`src/rtl/tank_motion_ctrl.sv`:
```
// Player tank and bullet state, updated once per video frame.
// Latency: frame_start -> MOVE +1, BULLET +2, update_done pulse +3 cycles.
// Backpressure: none; frame_start outside IDLE is dropped, keys are sampled every cycle.
//
// Ports:
//   clk_25m, rst_n          pixel clock, async active-low reset
//   frame_start             one-cycle pulse at the top-left pixel of each frame
//   direction[3:0], fire    one-hot keys {up,down,left,right}; fire key (level)
//   tank_x/y/dir            tank tile position and facing (0 up,1 down,2 left,3 right)
//   bullet_valid/x/y/dir    single bullet state, same direction encoding
//   update_done             one-cycle pulse when the frame update has finished
`timescale 1ns/1ps
module tank_motion_ctrl #(
  parameter int GRID_W   = 64,
  parameter int GRID_H   = 48,
  parameter int MOVE_DIV = 4,
  parameter int START_X  = 32,
  parameter int START_Y  = 40
) (
  input  logic       clk_25m,
  input  logic       rst_n,
  input  logic       frame_start,
  input  logic [3:0] direction,
  input  logic       fire,
  output logic [5:0] tank_x,
  output logic [5:0] tank_y,
  output logic [1:0] tank_dir,
  output logic       bullet_valid,
  output logic [5:0] bullet_x,
  output logic [5:0] bullet_y,
  output logic [1:0] bullet_dir,
  output logic       update_done
);

  typedef enum logic [1:0] {IDLE, MOVE, BULLET, DONE} state_t;

  localparam logic [1:0] DIR_UP    = 2'd0;
  localparam logic [1:0] DIR_DOWN  = 2'd1;
  localparam logic [1:0] DIR_LEFT  = 2'd2;
  localparam logic [1:0] DIR_RIGHT = 2'd3;

  localparam logic [5:0] X_MAX   = 6'(GRID_W - 1);
  localparam logic [5:0] Y_MAX   = 6'(GRID_H - 1);
  localparam logic [5:0] X_RESET = 6'(START_X);
  localparam logic [5:0] Y_RESET = 6'(START_Y);
  localparam logic [3:0] CNT_MAX = 4'(MOVE_DIV - 1);

  state_t     state_q, state_d;
  logic [1:0] dir_hold;
  logic       move_req;
  logic       fire_pend;
  logic [3:0] move_cnt;

  logic       key_vld;
  logic [1:0] key_enc;

  // One tile step in direction d. The edge test comes first so the 6-bit
  // arithmetic never wraps; on an edge the position is returned unchanged
  // and the blocked flag is set.
  function automatic logic [12:0] step_tile(input logic [5:0] x, input logic [5:0] y,
                                            input logic [1:0] d);
    logic       blocked;
    logic [5:0] nx;
    logic [5:0] ny;
    blocked = 1'b0;
    nx      = x;
    ny      = y;
    case (d)
      DIR_UP:    if (y == 6'd0)  blocked = 1'b1; else ny = y - 6'd1;
      DIR_DOWN:  if (y == Y_MAX) blocked = 1'b1; else ny = y + 6'd1;
      DIR_LEFT:  if (x == 6'd0)  blocked = 1'b1; else nx = x - 6'd1;
      default:   if (x == X_MAX) blocked = 1'b1; else nx = x + 6'd1;
    endcase
    return {blocked, nx, ny};
  endfunction

  logic [12:0] tank_step;
  logic [12:0] bullet_step;

  assign tank_step   = step_tile(tank_x, tank_y, dir_hold);
  assign bullet_step = step_tile(bullet_x, bullet_y, bullet_dir);

  // Only a clean one-hot key press counts; chords and releases are ignored.
  always_comb begin
    key_vld = 1'b1;
    key_enc = DIR_UP;
    case (direction)
      4'b1000: key_enc = DIR_UP;
      4'b0100: key_enc = DIR_DOWN;
      4'b0010: key_enc = DIR_LEFT;
      4'b0001: key_enc = DIR_RIGHT;
      default: key_vld = 1'b0;
    endcase
  end

  always_comb begin
    state_d = state_q;
    case (state_q)
      IDLE:    if (frame_start) state_d = MOVE;
      MOVE:    state_d = BULLET;
      BULLET:  state_d = DONE;
      default: state_d = IDLE;
    endcase
  end

  always_ff @(posedge clk_25m or negedge rst_n) begin
    if (!rst_n) begin
      state_q <= IDLE;
    end else begin
      state_q <= state_d;
    end
  end

  always_ff @(posedge clk_25m or negedge rst_n) begin
    if (!rst_n) begin
      tank_x       <= X_RESET;
      tank_y       <= Y_RESET;
      tank_dir     <= DIR_UP;
      bullet_valid <= 1'b0;
      bullet_x     <= 6'd0;
      bullet_y     <= 6'd0;
      bullet_dir   <= DIR_UP;
      update_done  <= 1'b0;
      move_cnt     <= 4'd0;
      dir_hold     <= DIR_UP;
      move_req     <= 1'b0;
      fire_pend    <= 1'b0;
    end else begin
      // DONE is the cycle after BULLET, so registering this gives the pulse in DONE.
      update_done <= (state_q == BULLET);

      // A key seen in the MOVE cycle itself re-arms the request.
      if (key_vld) begin
        dir_hold <= key_enc;
        move_req <= 1'b1;
      end else if (state_q == MOVE) begin
        move_req <= 1'b0;
      end

      // A fire press in the spawn cycle stays pending for the next bullet.
      if (fire) begin
        fire_pend <= 1'b1;
      end else if (state_q == BULLET && !bullet_valid && fire_pend) begin
        fire_pend <= 1'b0;
      end

      if (state_q == MOVE) begin
        move_cnt <= (move_cnt == CNT_MAX) ? 4'd0 : move_cnt + 4'd1;
        if (move_req) begin
          tank_dir <= dir_hold;
          if (move_cnt == CNT_MAX) begin
            tank_x <= tank_step[11:6];
            tank_y <= tank_step[5:0];
          end
        end
      end

      // Spawn reads tank_x/y, which MOVE updated one cycle earlier.
      if (state_q == BULLET) begin
        if (bullet_valid) begin
          if (bullet_step[12]) begin
            bullet_valid <= 1'b0;
          end else begin
            bullet_x <= bullet_step[11:6];
            bullet_y <= bullet_step[5:0];
          end
        end else if (fire_pend) begin
          bullet_valid <= 1'b1;
          bullet_x     <= tank_x;
          bullet_y     <= tank_y;
          bullet_dir   <= tank_dir;
        end
      end
    end
  end

endmodule
```
`config.mk`:
```
export PLATFORM = ihp-sg13g2
export DESIGN_NAME = tank_motion_ctrl
export DESIGN_NICKNAME = d
export VERILOG_FILES = /design/src/rtl/tank_motion_ctrl.sv
export SDC_FILE = /design/constraint.sdc
export NUM_CORES = 1
export LEC_CHECK = 0
export BUFFER_PORTS_ARGS = -buffer_cell sg13g2_buf_2
export CORE_UTILIZATION = 40
export DETAILED_ROUTE_END_ITERATION = 7
export HOLD_SLACK_MARGIN = 0.1
export PLACE_DENSITY = 0.62
export SYNTH_ARGS = -nofsm -noshare
export SYNTH_HDL_FRONTEND = slang
export SYNTH_SLANG_ARGS = --single-unit
```
`constraint.sdc`:
```
create_clock -name clk_25m -period 2 [get_ports clk_25m]
set_clock_uncertainty 0.1 [all_clocks]
set_input_delay 0.2 -clock clk_25m [delete_from_list [all_inputs] [get_ports clk_25m]]
set_output_delay 0.2 -clock clk_25m [all_outputs]
set_load 0.01 [all_outputs]
```
==> flow_metrics.py, run 1 <==
metrics = {
    "worst_setup_path": {
        "timing.critical_path.required_ps": 1990,
        "critical_path.startpoint": "bullet_dir[1]$_DFFE_PN0P_",
        "worst-endpoint-arrival_ps": 1730,
        "worst-path-max-fanout": 8,
        "worstSetupStartpointType": "flip-flop",
        "crit_slowest_cell": "sg13g2_o21ai_1",
        "reg2reg_from": "bullet_dir[1]$_DFFE_PN0P_",
        "critical_path_class": "reg -> reg",
        "cp_cell_instances": "buf_1 -> nor4_1 -> or4_1 -> o21ai_1 -> buf_1 -> nand2_1 -> a22oi_1",
        "worst_path_most_repeated_cell": "sg13g2_buf_1",
        "worst_path_largest_cell_delay_ps": 330,
        "endpoint_kind": "flip-flop",
    },
    "synth": {
        "ys_top_cells_by_area": "sg13g2_dfrbpq_1 44%, sg13g2_o21ai_1 5.3%, sg13g2_xnor2_1 4.9%",
        "postSynthAreaPerCell_sq_um": 15.7,
        "ys_seq_elements": 40,
        "synthesis.nets": 291,
        "synth_largest_area_cell": "sg13g2_dfrbpq_1",
        "synth_top_area_share_pct": 44.2,
        "number_of_warnings_issued_by_yosys": 1,
        "synth.cell_area_sq_um": 4430,
        "synth_cells": 283,
        "synth_cell_type_count": 35,
        "synth_top_flop_cell": "sg13g2_dfrbpq_1",
        "synth.yosys.seq_area_share_pct": 44.2,
    },
    "placed_design": {
        "numPlacedInstances": 329,
        "routabilityCongestion": 0.476,
        "port-buffer-count": 37,
        "post-dp-hpwl_um": 6210,
    },
    "power": {
        "power.total_w": 0.00334,
        "combinationalPowerShare_pct": 35.6,
        "psw_w": 0.00111,
        "switch_share_pct": 33.2,
        "leakage_nw": 375,
        "pwr_dens_nw_per_um2": 675,
        "internal_power_w": 0.00223,
        "clock_power_share_pct": 10.2,
        "vdd_drop_max_v": 0.00385,
        "power_frac_seq_pct": 54.2,
    },
    "global_routing": {
        "grt_first_pass_wirelength_um": 13200,
        "number_of_global_route_vias_before_repair": 2113,
        "final_global_route_overflow_total": 0,
        "grt_util_overall_pct": 5.93,
        "grt_start_max_net_pins": 9,
        "antenna_found_initial": 0,
    },
    "hold_path": {
        "min_path_type": "in -> async",
    },
    "sta": {
        "timing.max_slew.rel_slack_pct": 78.9,
        "holdWs_ps": 122,
        "finalCriticalPeriod_ps": 1740,
        "worst_slew_pin_slew_ps": 528,
        "final-hold-violation-count": 0,
        "slew_violations": 0,
        "max_freq_mhz": 576,
        "fin_setup_tns_ps": 0,
        "setup_viol": 0,
        "rsz0062_at_grt": "no",
        "drv_fanout": 0,
        "period_share_pct": 86.8,
    },
    "cts": {
        "cts_post_setup_buffers_inserted": 0,
        "h-tree-depth": 3,
        "tritoncts_sink_count": 40,
        "clock_latency_on_the_worst_skew_pair_ps": 220,
        "cts_root_buf": "sg13g2_buf_4",
        "cts_inserted_buffers": 9,
        "ctsLongestPathBuffers": 2,
        "tritoncts": "done",
        "cts.reportedPaths.clkPinSlew_ps": 40,
    },
    "drt": {
        "detail_route.drc_violations": 0,
        "route.final.wire_length_um": 8120,
        "drt_pass1_iterations": 4,
        "via_per_inst": 6.30,
        "ant_nets": 0,
        "vias": 2153,
        "wl_per_cell_um": 23.7,
        "drtIter0Drc": 168,
    },
    "layout": {
        "final_core_utilization_pct": 46.4,
        "final_std_cells_w_o_fill": 342,
        "mostFrequentLayoutCell": "sg13g2_dfrbpq_1",
        "area_delta_synth_final_pct": 11.8,
        "n_fill_cell": 673,
        "finalNetCount": 352,
        "most-common-layout-cells": "40 x sg13g2_dfrbpq_1, 37 x sg13g2_buf_2, 26 x sg13g2_o21ai_1",
        "layout-drive-gt1-share_pct": 16.1,
        "n_antenna_cell": 0,
    },
    "floorplanning": {
        "fp.dieW_um": 140,
        "floorplan.core_area_sq_um": 10700,
        "row_count": 27,
        "io_pins": 38,
        "starting_density_of_the_core_pct": 41.5,
        "tap_cells": 0,
        "design.die.area_sq_um": 19700,
        "die-height_um": 140,
    },
    "run": {
        "cap_violations": 0,
    },
    "status": {
        "status": "completed",
    },
}
-- sequential cells by signal (all words and copies together), names as in the netlist --
name and flops:
bullet_dir 2, bullet_valid 1, bullet_x 6, bullet_y 6, dir_hold 2, fire_pend 1
move_cnt 4, move_req 1, state_q 2, tank_dir 2, tank_x 6, tank_y 6
update_done 1
-- layout make-up --
class | count | area [sq um] | share of cell area, %
sequential | 40 | 1960 | 39.6
timing repair buffer | 61 | 546 | 11.0
multi-input combinational | 213 | 2210 | 44.6
clock buffer | 9 | 131 | 2.64
inverter | 19 | 109 | 2.20
-- critical path: cells and delay by family (launching register included) --
family | cells | cell delay (ps)
buffers and inverters | 2 | 430
AND/OR/NAND/NOR | 3 | 430
AO/OA/AOI/OAI | 2 | 420
flip-flops | 1 | 230
-- final timing paths --
check / endpoint / slack [ps] / cells past startpoint
setup / recovery: bullet_x[2]$_DFFE_PN0P_ / 260 / 7
hold / removal: move_cnt[2]$_DFFE_PN0P_ / 120 / 1
setup reg to reg: bullet_x[2]$_DFFE_PN0P_ / 260 / 7
hold reg to reg: state_q[0]$_DFFE_PN0P_ / 190 / 1
max in group asynchronous: tank_y[4]$_DFFE_PN0P_ / 1130 / 3
min in group clk_25m: dir_hold[1]$_DFFE_PN0P_ / 140 / 4
-- metal layers --
metal   vias to the layer above  wire (um)  track usage, %  part of all wire [%]
Metal1                     1144          -               -                     -
Metal2                      964       4230            15.1                    52
Metal3                       45       3670            9.32                    45
Metal4                        0        230               0                   2.8
Metal5                        -          0               0                     0
-- synthesized netlist by cell type (2+ instances only) --
cell type        count
sg13g2_dfrbpq_1     40
sg13g2_o21ai_1      26
sg13g2_nand2_1      23
sg13g2_nor2_1       23
sg13g2_nor3_1       20
sg13g2_inv_1        18
sg13g2_a21oi_1      17
sg13g2_xnor2_1      15
sg13g2_nand3_1       9
sg13g2_mux2_1        8
sg13g2_or2_1         8
sg13g2_nand2b_1      7
sg13g2_a221oi_1      6
sg13g2_a22oi_1       6
sg13g2_nor2b_1       5
sg13g2_nor4_1        5
sg13g2_xor2_1        5
sg13g2_a21o_1        4
sg13g2_a21oi_2       3
sg13g2_and2_1        3
sg13g2_and3_1        3
sg13g2_buf_1         3
sg13g2_buf_4         3
sg13g2_buf_8         3
sg13g2_nand3b_1      3
sg13g2_or3_1         3
sg13g2_or4_1         3
sg13g2_buf_2         2
sg13g2_nand4_1       2
sg13g2_nor4_2        2
-- what timing repair did --
item	4_1_cts	5_1_grt
gates resized for setup	0	0
hold buffers	4	0
endpoints found under the hold margin	5	0
-- power groups by stage --
stage / Clock [W] / Sequential [W] / Combinational (W)
2_1_floorplan: 0 / 0.00179 / 0.000826
3_3_place_gp: 0 / 0.00182 / 0.00118
3_5_place_dp: 0 / 0.00183 / 0.00119
4_1_cts: 0.000355 / 0.00181 / 0.00121
5_1_grt: 0.000383 / 0.00186 / 0.00135
6_report: 0.000340 / 0.00181 / 0.00119
-- logic make-up (layout without fill, tap and decap cells) --
family                    after synthesis  in the layout  share of synthesized area (%)
xor gates and xnor gates               20             20                           6.55
muxes                                   8              8                           3.28
AOI/OAI and AO/OA                      62             62                           14.4
and+or+nand+nor                       123            123                           25.6
buffers and inverters                  30             89                           5.94
DFF                                    40             40                           44.2
-- metrics by stage --
stage | setup slack, ps | cell area (sq um)
floorplan | 715 | 4430
global placement | 359 | 4760
detailed placement | 296 | 4760
CTS | 273 | 4950
global route | 122 | 4950
finish | 264 | 4950
Note: power is estimated with default switching activity, not from simulation.
==> run 2, diff against run 1 <==
--- a/config.mk
+++ b/config.mk
@@ -5,11 +5,12 @@
 export SDC_FILE = /design/constraint.sdc
 export NUM_CORES = 1
 export LEC_CHECK = 0
+export ABC_AREA = 1
 export BUFFER_PORTS_ARGS = -buffer_cell sg13g2_buf_2
 export CORE_UTILIZATION = 40
 export DETAILED_ROUTE_END_ITERATION = 7
 export HOLD_SLACK_MARGIN = 0.1
-export PLACE_DENSITY = 0.62
+export PLACE_DENSITY = 0.61
 export SYNTH_ARGS = -nofsm -noshare
 export SYNTH_HDL_FRONTEND = slang
 export SYNTH_SLANG_ARGS = --single-unit
==> constraint.sdc (replaced) <==
create_clock -name clk_25m -period 1.7 [get_ports clk_25m]
set_clock_uncertainty 0.1 [all_clocks]
set_input_delay 0.17 -clock clk_25m [delete_from_list [all_inputs] [get_ports clk_25m]]
set_output_delay 0.17 -clock clk_25m [all_outputs]
set_load 0.01 [all_outputs]
==> run 2 against run 1 <==
  * Via count grew 12%
  * Critical path depth is the same
  * Routed wire length grew 9.7%
  * Setup slack lost 210 ps
  * Cell count grew 26%
  * Hold slack gained 60 ps
  * Global-route usage grew 0.15 points
  * Combinational power grew 78%
  * Register-to-register slack is essentially flat
  * Synthesized cell count grew 30%
  * Largest power group unchanged
  * Sequential power grew 18%
  * Sequential share of layout area shrank 3.5 points
==> flow_metrics.py, run 2 <==
metrics = {
    "hold_path": {
        "hold_depth": 1,
        "min_path_type": "reg -> reg",
    },
    "cts": {
        "ctsLongestPathBuffers": 2,
        "tritoncts": "done",
        "tritoncts_sink_count": 40,
        "cts_repair_resize_count": 0,
        "h-tree-depth": 3,
        "cts_root_buf": "sg13g2_buf_4",
        "cts_inserted_buffers": 9,
        "clock_latency_on_the_worst_skew_pair_ps": 230,
        "cts.reportedPaths.clkPinSlew_ps": 40,
    },
    "sta": {
        "slew_violations": 0,
        "drv_fanout": 0,
        "period_share_pct": 96.7,
        "setup_viol": 0,
        "worst_slew_pin_slew_ps": 235,
        "finalCriticalPeriod_ps": 1640,
        "rsz0062_at_grt": "no",
        "max_freq_mhz": 608,
        "final-hold-violation-count": 0,
        "fin_setup_tns_ps": 0,
        "holdWs_ps": 182,
        "timing.max_slew.rel_slack_pct": 90.6,
    },
    "layout": {
        "n_antenna_cell": 0,
        "mostFrequentLayoutCell": "sg13g2_nand2_1",
        "finalNetCount": 440,
        "most-common-layout-cells": "86 x sg13g2_nand2_1, 41 x sg13g2_nor2_1, 40 x sg13g2_dfrbpq_1",
        "layout-drive-gt1-share_pct": 17.2,
        "area_delta_synth_final_pct": 13.2,
    },
    "worst_setup_path": {
        "worst_path_most_repeated_cell": "sg13g2_dlygate4sd3_1",
        "worst_path_largest_cell_delay_ps": 410,
        "worstSetupStartpointType": "primary input",
        "critical_path.startpoint": "direction[2]",
        "worst-path-max-fanout": 4,
        "crit_slowest_cell": "sg13g2_dlygate4sd3_1",
        "reg2regPathDepth": 10,
        "reg2reg_from": "bullet_dir[0]$_DFFE_PN0P_",
        "r2r_setup_slk_ps": 250,
        "crit-reg2reg-capture": "bullet_x[1]$_DFFE_PN0P_",
        "endpoint_kind": "flip-flop",
        "worst-path-stages": 7,
        "worst-endpoint-arrival_ps": 1640,
        "critical_path_class": "in -> reg",
        "family_with_the_most_delay_on_the_worst_path": "buffers and inverters",
        "cp_cell_instances": "dlygate4sd3_1 -> buf_2 -> nor2_1 -> dlygate4sd3_1 -> nand3b_1 -> dlygate4sd3_1 -> o21ai_1",
        "critical_path.n_buffers_inverters": 4,
        "critical_path.endpoint": "dir_hold[1]$_DFFE_PN0P_",
        "timing.critical_path.required_ps": 1700,
    },
    "floorplanning": {
        "fp.dieW_um": 145,
        "die-height_um": 145,
        "design.die.area_sq_um": 20900,
        "io_pins": 38,
        "starting_density_of_the_core_pct": 41.7,
        "floorplan.core_area_sq_um": 11500,
        "row_count": 28,
        "tap_cells": 0,
    },
    "synth": {
        "synth_top_area_share_pct": 40.8,
        "postSynthAreaPerCell_sq_um": 13.1,
        "number_of_warnings_issued_by_yosys": 1,
        "synth_largest_area_cell": "sg13g2_dfrbpq_1",
        "synth.most_common_cell": "sg13g2_nand2_1",
        "ys_seq_elements": 40,
        "synth_cells": 368,
        "ys_top_cells_by_area": "sg13g2_dfrbpq_1 41%, sg13g2_nand2_1 13%, sg13g2_xnor2_1 6.3%",
        "post_synth_top_cells": "86 x sg13g2_nand2_1, 41 x sg13g2_nor2_1, 40 x sg13g2_dfrbpq_1, 35 x sg13g2_inv_1, 24 x sg13g2_o21ai_1",
        "synth_top_flop_cell": "sg13g2_dfrbpq_1",
        "synth_cell_type_count": 28,
        "synth.cell_area_sq_um": 4810,
        "synth.yosys.seq_area_share_pct": 40.8,
        "synthesis.nets": 376,
    },
    "drt": {
        "wl_per_cell_um": 20.7,
        "route.metal3.wl_um": 3960,
        "route.final.wire_length_um": 8910,
        "drtIter0Drc": 132,
        "metal4WireLength_um": 168,
        "drt_pass1_iterations": 4,
        "via_per_inst": 5.60,
        "wl_metal2_um": 4780,
        "detail_route.drc_violations": 0,
        "ant_nets": 0,
        "vias": 2410,
    },
    "placed_design": {
        "port-buffer-count": 37,
        "routabilityCongestion": 0.488,
        "post-dp-hpwl_um": 7120,
    },
    "global_routing": {
        "number_of_global_route_vias_before_repair": 2468,
        "grt_start_max_net_pins": 9,
        "grt_util_overall_pct": 6.08,
        "final_global_route_overflow_total": 0,
        "grt_first_pass_wirelength_um": 14700,
        "antenna_found_initial": 0,
    },
    "power": {
        "leakage_nw": 402,
        "vdd_drop_max_v": 0.00993,
        "power.total_w": 0.00466,
        "pwr_dens_nw_per_um2": 856,
    },
    "run": {
        "cap_violations": 0,
    },
    "status": {
        "status": "completed",
    },
}
==> run 2: changes by cell type after synthesis, moves of 7 or more <==
| cell | change |
|---|---|
| sg13g2_nor2_2 | +9 |
| sg13g2_nor3_1 | -7 |
| sg13g2_inv_1 | +17 |
| sg13g2_nor2_1 | +18 |
| sg13g2_or2_1 | -7 |
| sg13g2_nand2_1 | +63 |
| sg13g2_nand3_1 | +13 |
| sg13g2_mux2_1 | -8 |
==> run 2: repair_timing <==
| item | CTS | global route |
|---|---|---|
| setup endpoints to repair | 0 | 0 |
| setup buffers | 0 | 0 |
| hold endpoints to repair | 9 | 0 |
| hold buffers | 8 | 0 |
==> run 2: final cells by class <==
type                            count  area (sq um)
Fill cell                         717          6090
Multi-Input combinational cell    281          2540
Sequential cell                    40          1960
Timing Repair Buffer               57           555
Inverter                           43           259
Clock buffer                        9           131
==> run 2: cell families after synthesis <==
| kind of cell | count (synthesis) | synth area share (%) |
|---|---|---|
| buffers and inverters | 47 | 6.49 |
| xor gates and xnor gates | 26 | 7.85 |
| DFF | 40 | 40.8 |
| and+or+nand+nor | 205 | 35.2 |
| AOI/OAI and AO/OA | 50 | 9.74 |
==> run 2: where the power goes <==
group | internal (W) | switching, W
clock network | 0.000194 | 0.000201
logic | 0.000893 | 0.00123
registers | 0.00183 | 0.000313
total | 0.00292 | 0.00174
==> run 2: metrics by stage <==
step                      worst slack, ps  cell area, sq um  utilization [%]  cells
after floorplan                       468              4810                -    368
after global placement                307              5180             44.9    413
after detailed placement              270              5180             44.9    413
after CTS                             115              5440             47.2    430
after global routing                 5.10              5440             47.2    430
final                                56.5              5440             47.2    430
==> run 2: metal layers <==
| layer | vias up | track usage [%] | part of all wire, % |
|---|---|---|---|
| Metal5 | - | 0 | 0 |
| Metal4 | 0 | 0.0655 | 1.9 |
| Metal3 | 32 | 9.59 | 44 |
| Metal2 | 1051 | 15.4 | 54 |
| Metal1 | 1327 | - | - |
==> run 2: worst min path at each step <==
stage,from,to,slack [ps]
6_report,tank_x[5]$_DFFE_PN1P_,tank_x[5]$_DFFE_PN1P_,180
5_1_grt,tank_x[5]$_DFFE_PN1P_,tank_x[5]$_DFFE_PN1P_,200
4_1_cts,direction[1],move_req$_DFFE_PN0P_,180
3_5_place_dp,tank_x[5]$_DFFE_PN1P_,tank_x[5]$_DFFE_PN1P_,170
3_3_place_gp,tank_x[5]$_DFFE_PN1P_,tank_x[5]$_DFFE_PN1P_,170
2_1_floorplan,tank_x[5]$_DFFE_PN1P_,tank_x[5]$_DFFE_PN1P_,160
==> run 3, diff against run 2 <==
--- a/config.mk
+++ b/config.mk
@@ -7,10 +7,10 @@
 export LEC_CHECK = 0
 export ABC_AREA = 1
 export BUFFER_PORTS_ARGS = -buffer_cell sg13g2_buf_2
-export CORE_UTILIZATION = 40
+export CORE_UTILIZATION = 30
 export DETAILED_ROUTE_END_ITERATION = 7
 export HOLD_SLACK_MARGIN = 0.1
-export PLACE_DENSITY = 0.61
+export PLACE_DENSITY = 0.49
 export SYNTH_ARGS = -nofsm -noshare
 export SYNTH_HDL_FRONTEND = slang
 export SYNTH_SLANG_ARGS = --single-unit
==> run 3 against run 2 <==
  * Largest power group unchanged
  * Register-to-register slack better by 40 ps
  * Via count grew 1.3%
  * Utilization down 13 points
  * Setup slack better by 230 ps
  * Largest cell class unchanged
==> flow_metrics.py, run 3 (synthesis gave the netlist of run 2 again) <==
metrics = {
    "hold_path": {
        "min_path_type": "in -> reg",
    },
    "drt": {
        "route.metal3.wl_um": 3900,
        "dr.max_layer_used": "Metal4",
        "drtIter0Drc": 69,
        "ant_nets": 0,
        "detail_route.drc_violations": 0,
        "metal4WireLength_um": 104,
        "route.final.wire_length_um": 9370,
        "wl_per_cell_um": 21.8,
        "drt_pass1_iterations": 4,
        "via_per_inst": 5.68,
        "vias": 2441,
        "wl_metal2_um": 5360,
    },
    "sta": {
        "rsz0062_at_grt": "no",
        "timing.max_slew.rel_slack_pct": 90.5,
        "final-hold-violation-count": 0,
        "setup_viol": 0,
        "layout_setup_ws_ps": 289,
        "worst_slew_pin_slew_ps": 238,
        "period_share_pct": 83.0,
        "slew_violations": 0,
        "fin_setup_tns_ps": 0,
        "max_freq_mhz": 709,
        "finalCriticalPeriod_ps": 1410,
        "drv_fanout": 0,
    },
    "status": {
        "status": "completed",
    },
    "cts": {
        "tritoncts_sink_count": 40,
        "cts_repair_resize_count": 0,
        "ctsLongestPathBuffers": 2,
        "cts.reportedPaths.clkPinSlew_ps": 50,
        "clock_latency_on_the_worst_skew_pair_ps": 230,
        "cts_root_buf": "sg13g2_buf_4",
        "cts_inserted_buffers": 9,
        "tritoncts": "done",
        "h-tree-depth": 3,
        "cts_post_setup_buffers_inserted": 0,
    },
    "placed_design": {
        "port-buffer-count": 37,
        "post-dp-hpwl_um": 7490,
        "routabilityCongestion": 0.461,
        "detailedPlace.worstSlack_ps": 309,
    },
    "layout": {
        "n_fill_cell": 1058,
        "area_delta_synth_final_pct": 13.0,
        "finalNetCount": 440,
        "multi_input_area_sq_um": 2540,
        "layout-drive-gt1-share_pct": 17.2,
        "regArea_sq_um": 1960,
        "mostFrequentLayoutCell": "sg13g2_nand2_1",
        "most-common-layout-cells": "86 x sg13g2_nand2_1, 41 x sg13g2_nor2_1, 40 x sg13g2_dfrbpq_1",
        "n_antenna_cell": 0,
    },
    "floorplanning": {
        "starting_density_of_the_core_pct": 30.5,
        "floorplan.core_area_sq_um": 15700,
        "design.die.area_sq_um": 26100,
        "row_count": 33,
        "io_pins": 38,
        "die-height_um": 162,
        "tap_cells": 0,
        "fp.dieW_um": 162,
    },
    "global_routing": {
        "antenna_found_initial": 0,
        "number_of_global_route_vias_before_repair": 2511,
        "grt_util_overall_pct": 5.10,
        "final_global_route_overflow_total": 0,
        "grt_start_max_net_pins": 9,
        "grt_first_pass_wirelength_um": 15200,
    },
    "worst_setup_path": {
        "timing.critical_path.required_ps": 1720,
        "worstSetupStartpointType": "flip-flop",
        "worst-path-max-fanout": 7,
        "endpoint_kind": "flip-flop",
        "critical_path_class": "reg -> reg",
        "worst-endpoint-arrival_ps": 1430,
    },
    "power": {
        "pwr_dens_nw_per_um2": 859,
        "vdd_drop_max_v": 0.0133,
        "leakage_nw": 662,
    },
    "run": {
        "cap_violations": 0,
    },
}
run 3: per-layer routing:
| metal | up-vias | GRT usage, % |
|---|---|---|
| Metal5 | - | 0 |
| Metal4 | 0 | 0 |
| Metal3 | 21 | 7.74 |
| Metal2 | 1088 | 13.3 |
| Metal1 | 1332 | - |
run 3: path summary, 6_finish.rpt:
check / startpoint / endpoint / slack (ps) / depth (start not counted)
min reg2reg: tank_x[5]$_DFFE_PN1P_ / tank_x[5]$_DFFE_PN1P_ / 190 / 1
max reg2reg: bullet_dir[1]$_DFFE_PN0P_ / bullet_y[5]$_DFFE_PN0P_ / 290 / 13
max: bullet_dir[1]$_DFFE_PN0P_ / bullet_y[5]$_DFFE_PN0P_ / 290 / 13
min in group asynchronous: rst_n / bullet_dir[0]$_DFFE_PN0P_ / 430 / 2
min: direction[1] / dir_hold[1]$_DFFE_PN0P_ / 110 / 4
max in group asynchronous: rst_n / tank_dir[1]$_DFFE_PN0P_ / 580 / 4
run 3: worst max-delay path, cell delays in order (launching register included):
cell and delay (ps):
sg13g2_dfrbpq_1 270, sg13g2_inv_4 70, sg13g2_nand2_2 70, sg13g2_buf_1 160
sg13g2_nand2_1 90, sg13g2_nand2_1 70, sg13g2_nand2_1 80, sg13g2_nor2b_2 80
sg13g2_nand2_1 80, sg13g2_nand2_1 50, sg13g2_nand2_1 50, sg13g2_nand3_1 40
sg13g2_nand2_1 50, sg13g2_nand2_1 30
run 3: power by group:
group	total, W	internal (W)	switching (W)
clock network	0.000409	0.000194	0.000214
logic	0.00213	0.000893	0.00123
registers	0.00213	0.00183	0.000301
run 3: final cells by class:
cell class	instances	share of cell area, %
clock buffer	9	2.40
inverter	43	4.78
multi-input combinational	281	46.7
sequential	40	36.1
timing repair buffer	57	10.1
run 3: stage by stage:
stage / power [W] / util [%] / hold WS (ps) / area (sq um) / cells
after floorplan: 0.00362 / - / 160 / 4810 / 368
after global placement: 0.00432 / 32.9 / 171 / 5190 / 414
after detailed placement: 0.00430 / 32.9 / 175 / 5190 / 414
after CTS: 0.00474 / 34.6 / 187 / 5450 / 431
after global routing: 0.00508 / 34.5 / 146 / 5430 / 430
final: 0.00467 / 34.5 / 109 / 5430 / 430
run 3: what timing repair did:
item                       CTS  global route
setup endpoints to repair    0             1
hold buffers                 8             0
hold endpoints to repair     7             0
